<file path="config.mk">
export PLATFORM = ihp-sg13g2
export DESIGN_NAME = param_memory
export DESIGN_NICKNAME = d
export VERILOG_FILES = /design/src/rtl/param_memory_pkg.sv /design/src/rtl/param_memory_rd_pipe.sv /design/src/rtl/param_memory.sv
export SDC_FILE = /design/constraint.sdc
export NUM_CORES = 1
export LEC_CHECK = 0
export BUFFER_PORTS_ARGS = -buffer_cell sg13g2_buf_2
export CAP_MARGIN = 20
export CORE_UTILIZATION = 35
export CTS_BUF_LIST = sg13g2_buf_8
export DETAILED_ROUTE_END_ITERATION = 10
export GPL_TIMING_DRIVEN = 0
export SYNTH_ARGS = -nofsm -noshare
export SYNTH_HDL_FRONTEND = slang
export SYNTH_SLANG_ARGS = --single-unit
</file>
<file path="constraint.sdc">
create_clock -name clk -period 1.05 [get_ports clk]
set_input_delay 0.105 -clock clk [delete_from_list [all_inputs] [get_ports clk]]
set_output_delay 0.105 -clock clk [all_outputs]
set_load 0.01 [all_outputs]
</file>
<file path="src/rtl/param_memory_pkg.sv">
// Shared definitions for the parameterised scratch memory: FSM state encoding
// and the range of supported read latencies.
package param_memory_pkg;

    typedef logic [0:0] state_t;

    localparam state_t ST_INIT = 1'b0;
    localparam state_t ST_RUN  = 1'b1;

    localparam int RD_LAT_MIN = 1;
    localparam int RD_LAT_MAX = 2;

endpackage

</file>
<file path="src/rtl/param_memory_rd_pipe.sv">
// Read-response pipeline: carries valid, data and error flags for RD_LAT cycles
// and merges the write-error strobe into the registered err output.
module param_memory_rd_pipe
    import param_memory_pkg::*;
#(
    parameter int DATA_W = 8,
    parameter int RD_LAT = 1
) (
    input  logic              clk,
    input  logic              reset,
    input  logic              rd_valid,
    input  logic [DATA_W-1:0] rd_data,
    input  logic              rd_err,
    input  logic              wr_err,
    output logic              rsp_valid,
    output logic [DATA_W-1:0] rsp_rdata,
    output logic              err
);

    logic              last_valid_s;
    logic              last_err_s;
    logic [DATA_W-1:0] last_data_s;

    generate
        if (RD_LAT >= RD_LAT_MAX) begin : g_two_stage
            logic              mid_valid_r;
            logic              mid_err_r;
            logic [DATA_W-1:0] mid_data_r;

            // Intermediate stage for the two-cycle latency option.
            always_ff @(posedge clk) begin
                if (reset) begin
                    mid_valid_r <= 1'b0;
                    mid_err_r   <= 1'b0;
                    mid_data_r  <= {DATA_W{1'b0}};
                end else begin
                    mid_valid_r <= rd_valid;
                    mid_err_r   <= rd_valid & rd_err;
                    if (rd_valid) begin
                        mid_data_r <= rd_data;
                    end
                end
            end

            assign last_valid_s = mid_valid_r;
            assign last_err_s   = mid_err_r;
            assign last_data_s  = mid_data_r;
        end else begin : g_one_stage
            assign last_valid_s = rd_valid;
            assign last_err_s   = rd_valid & rd_err;
            assign last_data_s  = rd_data;
        end
    endgenerate

    // Output stage; read data only moves on a valid response so it holds otherwise.
    always_ff @(posedge clk) begin
        if (reset) begin
            rsp_valid <= 1'b0;
            rsp_rdata <= {DATA_W{1'b0}};
            err       <= 1'b0;
        end else begin
            rsp_valid <= last_valid_s;
            err       <= last_err_s | wr_err;
            if (last_valid_s) begin
                rsp_rdata <= last_data_s;
            end
        end
    end

endmodule

</file>
<file path="src/rtl/param_memory.sv">
// Byte-writable scratch memory with a zeroing sweep after reset and a
// configurable-latency read path.
module param_memory
    import param_memory_pkg::*;
#(
    parameter int DATA_W = 8,
    parameter int DEPTH  = 16,
    parameter int ADDR_W = 4,
    parameter int RD_LAT = 1
) (
    input  logic                clk,
    input  logic                reset,
    input  logic                req_valid,
    output logic                req_ready,
    input  logic                req_wr,
    input  logic [ADDR_W-1:0]   req_addr,
    input  logic [DATA_W-1:0]   req_wdata,
    input  logic [DATA_W/8-1:0] req_be,
    output logic                rsp_valid,
    output logic [DATA_W-1:0]   rsp_rdata,
    output logic                err,
    output logic                init_busy
);

    localparam int                BE_W      = DATA_W / 8;
    localparam logic [ADDR_W-1:0] LAST_ADDR = ADDR_W'(DEPTH - 1);
    localparam logic [ADDR_W:0]   DEPTH_EXT = (ADDR_W + 1)'(DEPTH);

    state_t            state_r;
    state_t            state_nxt_s;
    logic [ADDR_W-1:0] sweep_cnt_r;
    logic              init_busy_r;
    logic              req_ready_r;
    logic [DATA_W-1:0] mem_r [DEPTH];

    logic              fire_s;
    logic              in_range_s;
    logic              wr_fire_s;
    logic              wr_err_s;
    logic              rd_fire_s;
    logic [DATA_W-1:0] rd_data_s;

    // Zero-extend before comparing so an address past DEPTH can never alias.
    assign in_range_s = ({1'b0, req_addr} < DEPTH_EXT);
    assign fire_s     = req_valid & req_ready_r & ~reset;
    assign wr_fire_s  = fire_s & req_wr & in_range_s;
    assign wr_err_s   = fire_s & req_wr & ~in_range_s;
    assign rd_fire_s  = fire_s & ~req_wr;
    assign rd_data_s  = in_range_s ? mem_r[req_addr] : {DATA_W{1'b0}};

    // Next-state logic: the sweep leaves INIT once the last word is cleared.
    always_comb begin
        state_nxt_s = state_r;
        case (state_r)
            ST_INIT: begin
                if (sweep_cnt_r == LAST_ADDR) begin
                    state_nxt_s = ST_RUN;
                end else begin
                    state_nxt_s = ST_INIT;
                end
            end
            ST_RUN:  state_nxt_s = ST_RUN;
            default: state_nxt_s = ST_INIT;
        endcase
    end

    // State, sweep counter and the registered handshake/status flags.
    always_ff @(posedge clk) begin
        if (reset) begin
            state_r     <= ST_INIT;
            sweep_cnt_r <= {ADDR_W{1'b0}};
            init_busy_r <= 1'b1;
            req_ready_r <= 1'b0;
        end else begin
            state_r     <= state_nxt_s;
            sweep_cnt_r <= (state_r == ST_INIT) ? sweep_cnt_r + ADDR_W'(1) : sweep_cnt_r;
            init_busy_r <= (state_nxt_s == ST_INIT);
            req_ready_r <= (state_nxt_s == ST_RUN);
        end
    end

    // Storage: sweep clears one word per cycle, otherwise byte-masked writes.
    always_ff @(posedge clk) begin
        if (!reset && (state_r == ST_INIT)) begin
            mem_r[sweep_cnt_r] <= {DATA_W{1'b0}};
        end else if (wr_fire_s) begin
            for (int b = 0; b < BE_W; b++) begin
                if (req_be[b]) begin
                    mem_r[req_addr][b*8 +: 8] <= req_wdata[b*8 +: 8];
                end
            end
        end
    end

    param_memory_rd_pipe #(
        .DATA_W (DATA_W),
        .RD_LAT (RD_LAT)
    ) u_rd_pipe (
        .clk       (clk),
        .reset     (reset),
        .rd_valid  (rd_fire_s),
        .rd_data   (rd_data_s),
        .rd_err    (~in_range_s),
        .wr_err    (wr_err_s),
        .rsp_valid (rsp_valid),
        .rsp_rdata (rsp_rdata),
        .err       (err)
    );

    assign init_busy = init_busy_r;
    assign req_ready = req_ready_r;

endmodule

</file>
==> impl_metrics.csv, run 1 <==
group,metric,value,unit
run_status,status,"finished, violations left",
run_status,violations,"fanout limit, setup timing",
layout,layout_common_cells,"tiehi, dfrbpq_1, mux2_1",
flow_run,cap_violations,0,
sta,worst_pin_slew,0.397,ns
routing,antenna_left,0,
global_route,grt_pass1_wl,38900,um
clock_network,tritoncts,"built",
global_route,antenna_found_initial,0,
sta,slew_violations,0,
logic_synthesis,muxShareOfSynthArea,0.289,
sta,finalClockSkew,0.0101,ns
logic_synthesis,yosysSeqAreaShare,0.554,
clock_network,cts.reportedPaths.clkPinSlew,0.03,ns
setup_path,crit_start,"req_ready",
logic_synthesis,syn-cell-area,12700,um^2
power,peakVddDrop,0.0125,V
die,placementRows,49,
setup_path,cp.buffers_inverters,3,
power,p_total,13.2,mW
logic_synthesis,yosysWarnings,1,
layout,layout_commonest_cell,"tiehi",
die,initial_core_util,0.360,
setup_path,rrSetupSlack,-0.21,ns
logic_synthesis,synth-simple-area-share,0.0649,
sta,fanout_violations,1,
sta,fmaxAchievable,0.795,GHz
clock_network,cts-root-buf,"buf_8",
sta,slew_headroom,0.842,
layout,antenna_cells,0,
logic_synthesis,synth_compound_area_frac,0.0281,
sta,rsz0062_at_grt,"yes",
logic_synthesis,synth_comb_area_leader,"multiplexers",
layout,fin_nets,787,
min_path,hp-start,"req_wr",
logic_synthesis,synthXorXnorAreaFrac,0.00344,
sta,finalCriticalPeriod,1.26,ns
min_path,hp-class,"primary input to flop",
place,dpl.cell_count,674,
sta,whs,0.166,ns
clock_network,h-tree-depth,5,
setup_path,cp_slowest_stage_delay,0.20,ns
routing,drtIter0Drc,219,
global_route,grt_usage,0.0701,
power,leakagePower,1290,nW
power,power.density,792,nW/um^2
routing,wirelength_metal2,13700,um
setup_path,cp_top_family,"buffers and inverters",
setup_path,reg2regPathDepth,7,
routing,wire_per_inst,33.9,um
sta,hold_violations,0,
clock_network,cts_sinks,143,
layout,fin_cells,783,
sta,setup_viol,128,
sta,timing.setup.tns,-19.03,ns
setup_path,crit_arrival,1.44,ns
setup_path,worstSetupPathType,"flop to flop",
layout,syn2layout_area_growth,31.8,%
global_route,grt_pass1_vias,5014,
layout,layout-drive-gt1-share,0.246,
clock_network,clock_latency,0.31,ns
place,pre_cts_ws,-0.799,ns
routing,vias,4610,
die,core-area,35100,um^2
setup_path,cp-start-kind,"flop",
logic_synthesis,syn_avg_cell_area,25.9,um^2
setup_path,worstReg2RegEnd,"mem_r[0][4]",
die,die_x,225,um
routing,vias_per_cell,5.89,
die,taps,0,
setup_path,r2r_start,"req_ready",
global_route,grt_overflow,0,
setup_path,critPathSlowestCell,"dfrbpq_2",
place,gp_congestion,0.449,
setup_path,endpoint_kind,"flop",
logic_synthesis,synth_seq_cells,143,
logic_synthesis,synthCells,488,
routing,drc,0,
routing,first_pass_iters,4,
place,io_buffers,23,
routing,wl_metal4,1150,um
sta,final.setup.worst_slack,-0.208,ns
routing,wl_metal3,11700,um
sta,post-route-period-util,1.20,
clock_network,cts_made_buffers,49,
global_route,grt_max_degree,17,
setup_path,worst_ep_required_time,1.23,ns
place,post-dp-hpwl,17600,um
layout,fin_util,0.475,
die,die_y,225,um
routing,routed_wirelength,26600,um
min_path,worstHoldEndpoint,"u_rd_pipe.rsp_valid",
layout,stdcell_area,16700,um^2
place,dpl-instance-area,14000,um^2
die,die-area,50700,um^2
die,io_pins,29,
logic_synthesis,synth.distinct_cells,33,
min_path,worstHoldPathCells,4,
setup_path,crit_fanout,8,
setup_path,crit_chain,"nand3b_1 -> buf_4 -> nor4_2 -> buf_2 -> a22oi_1 -> buf_8 -> mux2_1",
clock_network,cts.path.max_buffers,3,
-- cell families after synthesis --
kind of cell / Yosys count
muxes: 160
xor gates and xnor gates: 3
other: 2
buffers and inverters: 61
AOI/OAI and AO/OA: 35
DFF: 143
and+or+nand+nor: 84
-- worst max-delay path by stage --
| stage | to | slack, ns | depth (start not counted) |
|---|---|---|---|
| global route | mem_r[0][4] | -0.32 | 7 |
| CTS | mem_r[0][4] | -0.14 | 7 |
| global placement | mem_r[10][1] | -0.29 | 6 |
| detailed placement | u_rd_pipe.rsp_rdata[0] | -0.80 | 9 |
| finish | mem_r[0][4] | -0.21 | 7 |
| floorplan | mem_r[4][3] | 0.007 | 6 |
-- area by class of cell --
| type | instances | area, um^2 |
|---|---|---|
| Fill cell | 1910 | 18400 |
| Sequential cell | 143 | 7010 |
| Multi-Input combinational cell | 282 | 4930 |
| Timing Repair Buffer | 91 | 1530 |
| Clock buffer | 49 | 1160 |
| Tie cell | 144 | 1050 |
| Buffer | 42 | 829 |
| Inverter | 17 | 103 |
| Clock inverter | 15 | 81.6 |
-- worst min-delay path: stages --
cell	delay, ns
buf_2	0.06
or2_2	0.10
inv_4	0.04
buf_1	0.11
-- cell usage after synthesis --
cell / number / area (um^2)
nor2_1: 12 / 87.1
nand3b_1: 3 / 38.1
a21oi_1: 4 / 36.3
buf_8: 13 / 307
inv_2: 1 / 7.26
nor4_2: 3 / 65.3
buf_2: 10 / 90.7
and3_1: 1 / 12.7
tielo: 1 / 7.26
a22oi_1: 12 / 130
tiehi: 1 / 7.26
nand2_1: 29 / 210
buf_1: 6 / 43.5
a21oi_2: 1 / 14.5
inv_1: 16 / 87.1
o21ai_1: 16 / 145
nor3_1: 1 / 9.07
dfrbpq_1: 143 / 7010
nand3_1: 4 / 36.3
and2_1: 6 / 54.4
xnor2_1: 1 / 14.5
or4_1: 2 / 29.0
nand2b_1: 6 / 54.4
mux2_1: 122 / 2210
nor2b_1: 5 / 45.4
or3_1: 1 / 12.7
buf_4: 15 / 218
nor3_2: 9 / 147
or2_1: 1 / 9.07
xor2_1: 2 / 29.0
mux4_1: 38 / 1450
nand2_2: 1 / 10.9
a221oi_1: 2 / 29.0
-- sequential cells by signal (all words and copies together) (netlist names) --
signal               cells
mem_r                  128
u_rd_pipe.rsp_rdata      8
sweep_cnt_r              4
init_busy                1
req_ready                1
u_rd_pipe.rsp_valid      1
-- routing by layer --
layer   vias to the layer above  part of all wire  GRT usage
Metal5                        -           0.00034          0
Metal1                     2363                 -          -
Metal3                       98              0.44      0.113
Metal4                        2             0.043    0.00233
Metal2                     2147              0.52      0.171
-- where the power goes --
part | internal [mW] | switching, mW | total [mW]
sequential | 7.39 | 0.00707 | 7.40
combinational | 0.299 | 0.261 | 0.560
clock | 3.45 | 1.80 | 5.26
-- what timing repair did --
item,CTS,global route
hold buffers,0,1
pin swaps,17,16
setup buffers,27,20
setup endpoints to repair,136,134
gates resized for setup,85,52
endpoints found under the hold margin,0,4
No activity file was read; power rests on OpenSTA's default activity.
==> run 2, diff against run 1 <==
- SYNTH_HIERARCHICAL: not set -> 1
==> impl_metrics.csv, run 2 <==
group,metric,value,unit
routing,wl_metal3,17500,um
sta,final.setup.worst_slack,-0.333,ns
place,gp_congestion,0.480,
routing,vias_per_cell,6.31,
sta,setup_viol,137,
logic_synthesis,yosys.area.top_type_share,0.480,
die,die-area,57600,um^2
logic_synthesis,yosys.area.top_type,"dfrbpq_1",
die,io_pins,29,
sta,slew_violations,0,
logic_synthesis,syn_avg_cell_area,17.4,um^2
setup_path,cp-start-kind,"flop",
clock_network,cts_made_buffers,49,
clock_network,cts-root-buf,"buf_8",
sta,fanout_violations,1,
routing,top_layer,"Metal5",
global_route,grt_max_degree,17,
sta,timing.setup.tns,-35.83,ns
routing,antenna_left,0,
die,taps,0,
sta,finalCriticalPeriod,1.38,ns
layout,top_regs,"mem_r: 128 flops, u_rd_pipe/rsp_rdata: 8 flops, sweep_cnt_r: 4 flops",
routing,wirelength_metal2,18600,um
clock_network,cts_sinks,144,
setup_path,endpoint_kind,"flop",
global_route,grt_overflow,0,
power,power.density,754,nW/um^2
setup_path,worst_ep_required_time,1.23,ns
power,leakagePower,1480,nW
die,die_y,240,um
sta,worst_pin_slew,0.438,ns
logic_synthesis,yosysMostFrequentCell,"o21ai_1",
sta,slew_headroom,0.825,
min_path,hp-class,"primary input to flop",
global_route,grt_pass1_vias,7736,
routing,drtIter0Drc,542,
place,io_buffers,25,
routing,wl_metal4,2990,um
routing,drc,0,
run_status,violations,"fanout limit, setup timing",
clock_network,tritoncts,"built",
power,peakVddDrop,0.0101,V
layout,multiInputGateArea,6050,um^2
layout,fin_nets,1227,
sta,post-route-period-util,1.32,
layout,seqCellArea,7060,um^2
logic_synthesis,syn-cell-area,14700,um^2
sta,rsz0062_at_grt,"yes",
layout,stdcell_area,19800,um^2
clock_network,cts.path.max_buffers,3,
clock_network,holdBufCountCts,0,
logic_synthesis,yosysSeqAreaShare,0.480,
layout,largest_reg_flops,128,
layout,layout_common_cells,"o21ai_1, tiehi, dfrbpq_1",
sta,fmaxAchievable,0.723,GHz
logic_synthesis,synth_seq_cells,144,
sta,whs,0.0805,ns
routing,vias,7718,
sta,finalClockSkew,0.00854,ns
sta,hold_violations,0,
run_status,status,"finished, violations left",
place,dpl-instance-area,16600,um^2
layout,regMostFlops,"mem_r",
layout,layout-drive-gt1-share,0.252,
place,post-dp-hpwl,27700,um
logic_synthesis,synthTopCellsByArea,"dfrbpq_1, o21ai_1, mux4_1, nand3_1, inv_1",
clock_network,h-tree-depth,5,
logic_synthesis,synthFlopType,"dfrbpq_1",
routing,wire_per_inst,32.3,um
layout,syn2layout_area_growth,34.4,%
global_route,antenna_found_initial,0,
die,die_x,240,um
clock_network,clock_latency,0.31,ns
global_route,grt_usage,0.0904,
global_route,grt_pass1_wl,57500,um
power,p_total,14.9,mW
flow_run,cap_violations,0,
layout,fillers,2345,
routing,routed_wirelength,39500,um
setup_path,worstSetupPathType,"flop to flop",
layout,layout_commonest_cell,"o21ai_1",
layout,antenna_cells,0,
die,initial_core_util,0.359,
clock_network,cts.reportedPaths.clkPinSlew,0.03,ns
setup_path,crit_arrival,1.56,ns
die,placementRows,53,
routing,first_pass_iters,5,
die,core-area,41000,um^2
logic_synthesis,synthCells,843,
logic_synthesis,yosysWarnings,4,
setup_path,crit_fanout,8,
logic_synthesis,synthTopCellsByCount,"o21ai_1, dfrbpq_1, inv_1",
logic_synthesis,synth.distinct_cells,32,
==> run 2: cell types whose count changed in the layout (fill, tap and decap cells not counted), sizes merged, moves of 12 or more <==
cell / previous run / this run
nand3: 4 / 97
inv: 32 / 126
a22oi: 12 / 28
buf: 181 / 306
o21ai: 16 / 228
mux2: 122 / 0
nor4: 3 / 27
nand2: 30 / 18
==> run 2: report_power, final <==
part	switching [mW]	total (mW)	internal, mW
logic	0.734	1.36	0.623
registers	0.230	8.20	7.97
clock network	1.88	5.34	3.46
total	2.85	14.9	12.0
==> run 2: metal layers <==
layer,vias to the layer above,global-route usage
Metal4,26,0.00986
Metal5,-,0.00343
Metal2,3567,0.210
Metal1,3727,-
Metal3,398,0.146
==> run 2: stage by stage <==
step	setup WS (ns)	util	instances
floorplan	-0.113	-	986
global placement	-0.424	0.393	1011
detailed placement	-1.05	0.404	1074
CTS	-0.321	0.477	1216
global route	-0.417	0.482	1224
finish	-0.333	0.482	1224
==> run 2: critical path, cell delays in order, from the launching register on <==
cell and delay [ns]:
dfrbpq_2 0.18, nand3b_1 0.08, buf_4 0.10, buf_16 0.08
buf_16 0.07, buf_16 0.07, buf_16 0.08, buf_16 0.07
buf_16 0.08, nor4_2 0.16, buf_2 0.15, o21ai_1 0.07
o21ai_1 0.05
==> run 2: cell type report <==
cell class                 count  area share
timing repair buffer         174       0.117
sequential                   144       0.357
clock inverter                16     0.00441
inverter                     110      0.0303
buffer                        83      0.0726
multi-input combinational    502       0.306
clock buffer                  49      0.0585
tie                          146      0.0536
==> run 2: path summary, 6_finish.rpt <==
check	end	slack, ns	from	depth (start not counted)
setup / recovery	mem_r[10][6]	-0.33	req_ready	12
hold / removal	sweep_cnt_r[2]	0.08	reset	3
setup reg to reg	mem_r[10][6]	-0.33	req_ready	12
hold reg to reg	mem_r[10][4]	0.29	mem_r[10][4]	2
==> run 2: timing repair <==
action | in CTS | in global routing
setup endpoints to repair | 137 | 137
gates resized for setup | 148 | 26
pin swaps | 64 | 41
setup buffers | 80 | 8
==> run 2: kinds of logic (layout without fill, tap and decap cells) <==
| kind of cell | count (synthesis) | count (layout) | synth area share |
|---|---|---|---|
| buf+inv | 194 | 432 | 0.108 |
| xor+xnor | 3 | 3 | 0.00296 |
| flops | 144 | 144 | 0.480 |
| compound gates | 266 | 266 | 0.171 |
| mux | 32 | 32 | 0.0830 |
| other cells | 3 | 146 | 0.00148 |
| simple gates | 201 | 201 | 0.154 |
==> run 3, diff against run 2 <==
- ABC_AREA: not set -> 1
==> impl_metrics.csv, run 3 <==
group,metric,value,unit
routing,drc,0,
logic_synthesis,synth_seq_cells,144,
logic_synthesis,synthFlopType,"dfrbpq_1",
layout,largest_reg_flops,128,
clock_network,cts_made_buffers,49,
logic_synthesis,yosys.area.top_type,"dfrbpq_1",
sta,hold_violations,0,
power,peakVddDrop,0.0202,V
layout,antenna_cells,0,
sta,fanout_violations,1,
sta,worst_pin_slew,0.238,ns
power,leakagePower,1490,nW
flow_run,cap_violations,0,
sta,rsz0062_at_grt,"yes",
min_path,hp-start,"reset",
min_path,worstHoldPathCells,3,
clock_network,cts_sinks,144,
layout,stdcell_area,18900,um^2
setup_path,endpoint_kind,"flop",
setup_path,cp-start-kind,"flop",
setup_path,worstReg2RegEnd,"mem_r[5][0]",
logic_synthesis,synthTopCellsByArea,"dfrbpq_1, nand2_1, nand3_1, buf_8, o21ai_1",
setup_path,cp.buffers_inverters,6,
setup_path,crit_chain,"nand2_2 -> nor2b_2 -> nand2_2 -> buf_4 -> buf_8 -> o21ai_1 -> nand2_2 -> nor2b_2 -> buf_8 -> buf_16 -> buf_8 -> buf_8 -> nand3_1 -> nand2_1",
place,gp_congestion,0.467,
clock_network,cts.reportedPaths.clkPinSlew,0.03,ns
die,taps,0,
clock_network,h-tree-depth,5,
layout,layout-drive-gt1-share,0.215,
routing,drtIter0Drc,460,
setup_path,worst_ep_required_time,1.24,ns
routing,wire_per_inst,28.1,um
layout,regMostFlops,"mem_r",
power,power.density,724,nW/um^2
run_status,status,"finished, violations left",
routing,routed_wirelength,37100,um
place,dpl-instance-area,16300,um^2
sta,post-route-period-util,1.33,
global_route,grt_max_degree,17,
logic_synthesis,yosys.area.top_type_share,0.487,
clock_network,tritoncts,"built",
layout,fin_nets,1321,
sta,setup_viol,136,
layout,layout_common_cells,"nand2_1, nand3_1, tiehi",
logic_synthesis,synth.distinct_cells,25,
die,die-area,56800,um^2
setup_path,cp_slowest_stage_delay,0.19,ns
clock_network,clock_latency,0.31,ns
global_route,grt_pass1_wl,54800,um
setup_path,worstSetupPathType,"flop to flop",
logic_synthesis,synthTopCellsByCount,"nand2_1, nand3_1, dfrbpq_1",
global_route,grt_usage,0.0858,
global_route,grt_overflow,0,
setup_path,cpMostUsedCell,"buf_8",
run_status,violations,"fanout limit, setup timing",
die,die_x,238,um
routing,vias_per_cell,5.75,
setup_path,reg2regPathDepth,14,
logic_synthesis,synthCells,997,
logic_synthesis,syn_avg_cell_area,14.5,um^2
global_route,grt_pass1_vias,7545,
sta,fmaxAchievable,0.717,GHz
logic_synthesis,yosysSeqAreaShare,0.487,
setup_path,crit_arrival,1.58,ns
sta,finalClockSkew,0.0114,ns
setup_path,rrSetupSlack,-0.35,ns
die,die_y,238,um
place,io_buffers,25,
setup_path,crit_fanout,8,
clock_network,cts-root-buf,"buf_8",
logic_synthesis,yosysMostFrequentCell,"nand2_1",
sta,final.setup.worst_slack,-0.346,ns
global_route,antenna_found_initial,0,
place,post-dp-hpwl,27900,um
layout,syn2layout_area_growth,30.8,%
setup_path,r2r_start,"req_ready",
layout,top_regs,"mem_r: 128 flops, u_rd_pipe/rsp_rdata: 8 flops, sweep_cnt_r: 4 flops",
die,placementRows,53,
sta,slew_violations,0,
setup_path,cp_top_family,"simple AND/OR/NAND/NOR gates",
layout,layout_commonest_cell,"nand2_1",
logic_synthesis,syn-cell-area,14500,um^2
sta,slew_headroom,0.905,
routing,antenna_left,0,
min_path,hp-class,"primary input to flop",
logic_synthesis,yosysWarnings,4,
clock_network,cts.path.max_buffers,3,
die,io_pins,29,
die,initial_core_util,0.356,
die,core-area,40700,um^2
min_path,worstHoldEndpoint,"sweep_cnt_r[3]",
layout,fin_util,0.466,
routing,vias,7581,
routing,first_pass_iters,4,
sta,finalCriticalPeriod,1.40,ns
setup_path,critPathSlowestCell,"dfrbpq_2",
## run 3: cell types whose count changed after synthesis, sizes merged, moves of 27 or more
cell / previous run / this run
a21oi: 10 / 51
a22oi: 28 / 0
inv: 110 / 79
mux4: 32 / 0
nand2: 18 / 335
nand3: 97 / 193
nor4: 27 / 0
o21ai: 228 / 53
## run 3: cells by family after synthesis
logic type | Yosys count | synth area share
and+or+nand+nor | 588 | 0.335
xor gates and xnor gates | 1 | 0.00100
other | 3 | 0.00150
DFF | 144 | 0.487
buffers and inverters | 156 | 0.110
AOI/OAI and AO/OA | 105 | 0.0660
## run 3: where the power goes
| group | internal [mW] | total (mW) | switching [mW] |
|---|---|---|---|
| combinational | 0.390 | 0.909 | 0.518 |
| sequential | 7.44 | 7.45 | 0.00713 |
| clock | 3.46 | 5.36 | 1.90 |
| total | 11.3 | 13.7 | 2.42 |
## run 3: per-stage QoR
stage               hold slack (ns)  setup TNS, ns  cells  power [mW]  setup WS, ns
global route                 0.0303         -48.95   1318        14.0        -0.429
CTS                          0.0325         -35.81   1310        13.6        -0.324
global placement              0.274         -53.35   1165        8.15        -0.753
detailed placement            0.277        -125.96   1233        8.21         -1.10
floorplan                     0.161          -5.74   1140        7.96       -0.0454
finish                       0.0440         -37.26   1318        13.7        -0.346
## run 3: worst reg2reg max path, delay by kind of cell, from the launching register on
kind | cells | stage delay [ns]
AND/OR/NAND/NOR | 7 | 0.52
buffers and inverters | 6 | 0.49
flip-flops | 1 | 0.19
AO/OA/AOI/OAI | 1 | 0.08
## run 3: worst max-delay path by stage
stage                            from                endpoint  slack (ns)  depth (start not counted)
after floorplan             req_ready             mem_r[0][7]       -0.05                         11
after global placement    req_addr[0]  u_rd_pipe/rsp_rdata[2]       -0.75                         11
after detailed placement        reset             mem_r[6][2]       -1.10                         16
after CTS                   req_ready             mem_r[4][0]       -0.32                         14
after global routing        req_ready             mem_r[4][4]       -0.43                         14
final                       req_ready             mem_r[5][0]       -0.35                         14
## run 3: cell type report
class | count | area, um^2
Fill cell | 2456 | 21700
Sequential cell | 144 | 7060
Multi-Input combinational cell | 694 | 5940
Timing Repair Buffer | 114 | 1870
Buffer | 76 | 1290
Clock buffer | 49 | 1160
Tie cell | 146 | 1060
Inverter | 79 | 474
Clock inverter | 16 | 87.1
## run 3: routing by layer
| metal | share of wire | GRT usage | wire length [um] | vias to the layer above |
|---|---|---|---|---|
| Metal1 | - | - | - | 3807 |
| Metal2 | 0.48 | 0.200 | 18000 | 3494 |
| Metal3 | 0.46 | 0.145 | 17000 | 271 |
| Metal4 | 0.054 | 0.00413 | 2000 | 9 |
| Metal5 | 0.0019 | 0 | 72 | - |
## run 3: what timing repair did
action / in CTS / in global routing
hold endpoints to repair: 1 / 0
resized for setup: 177 / 55
setup buffers: 12 / 8
hold buffers: 1 / 0
gates cloned: 0 / 0
pin swaps: 37 / 33
setup endpoints to repair: 137 / 137
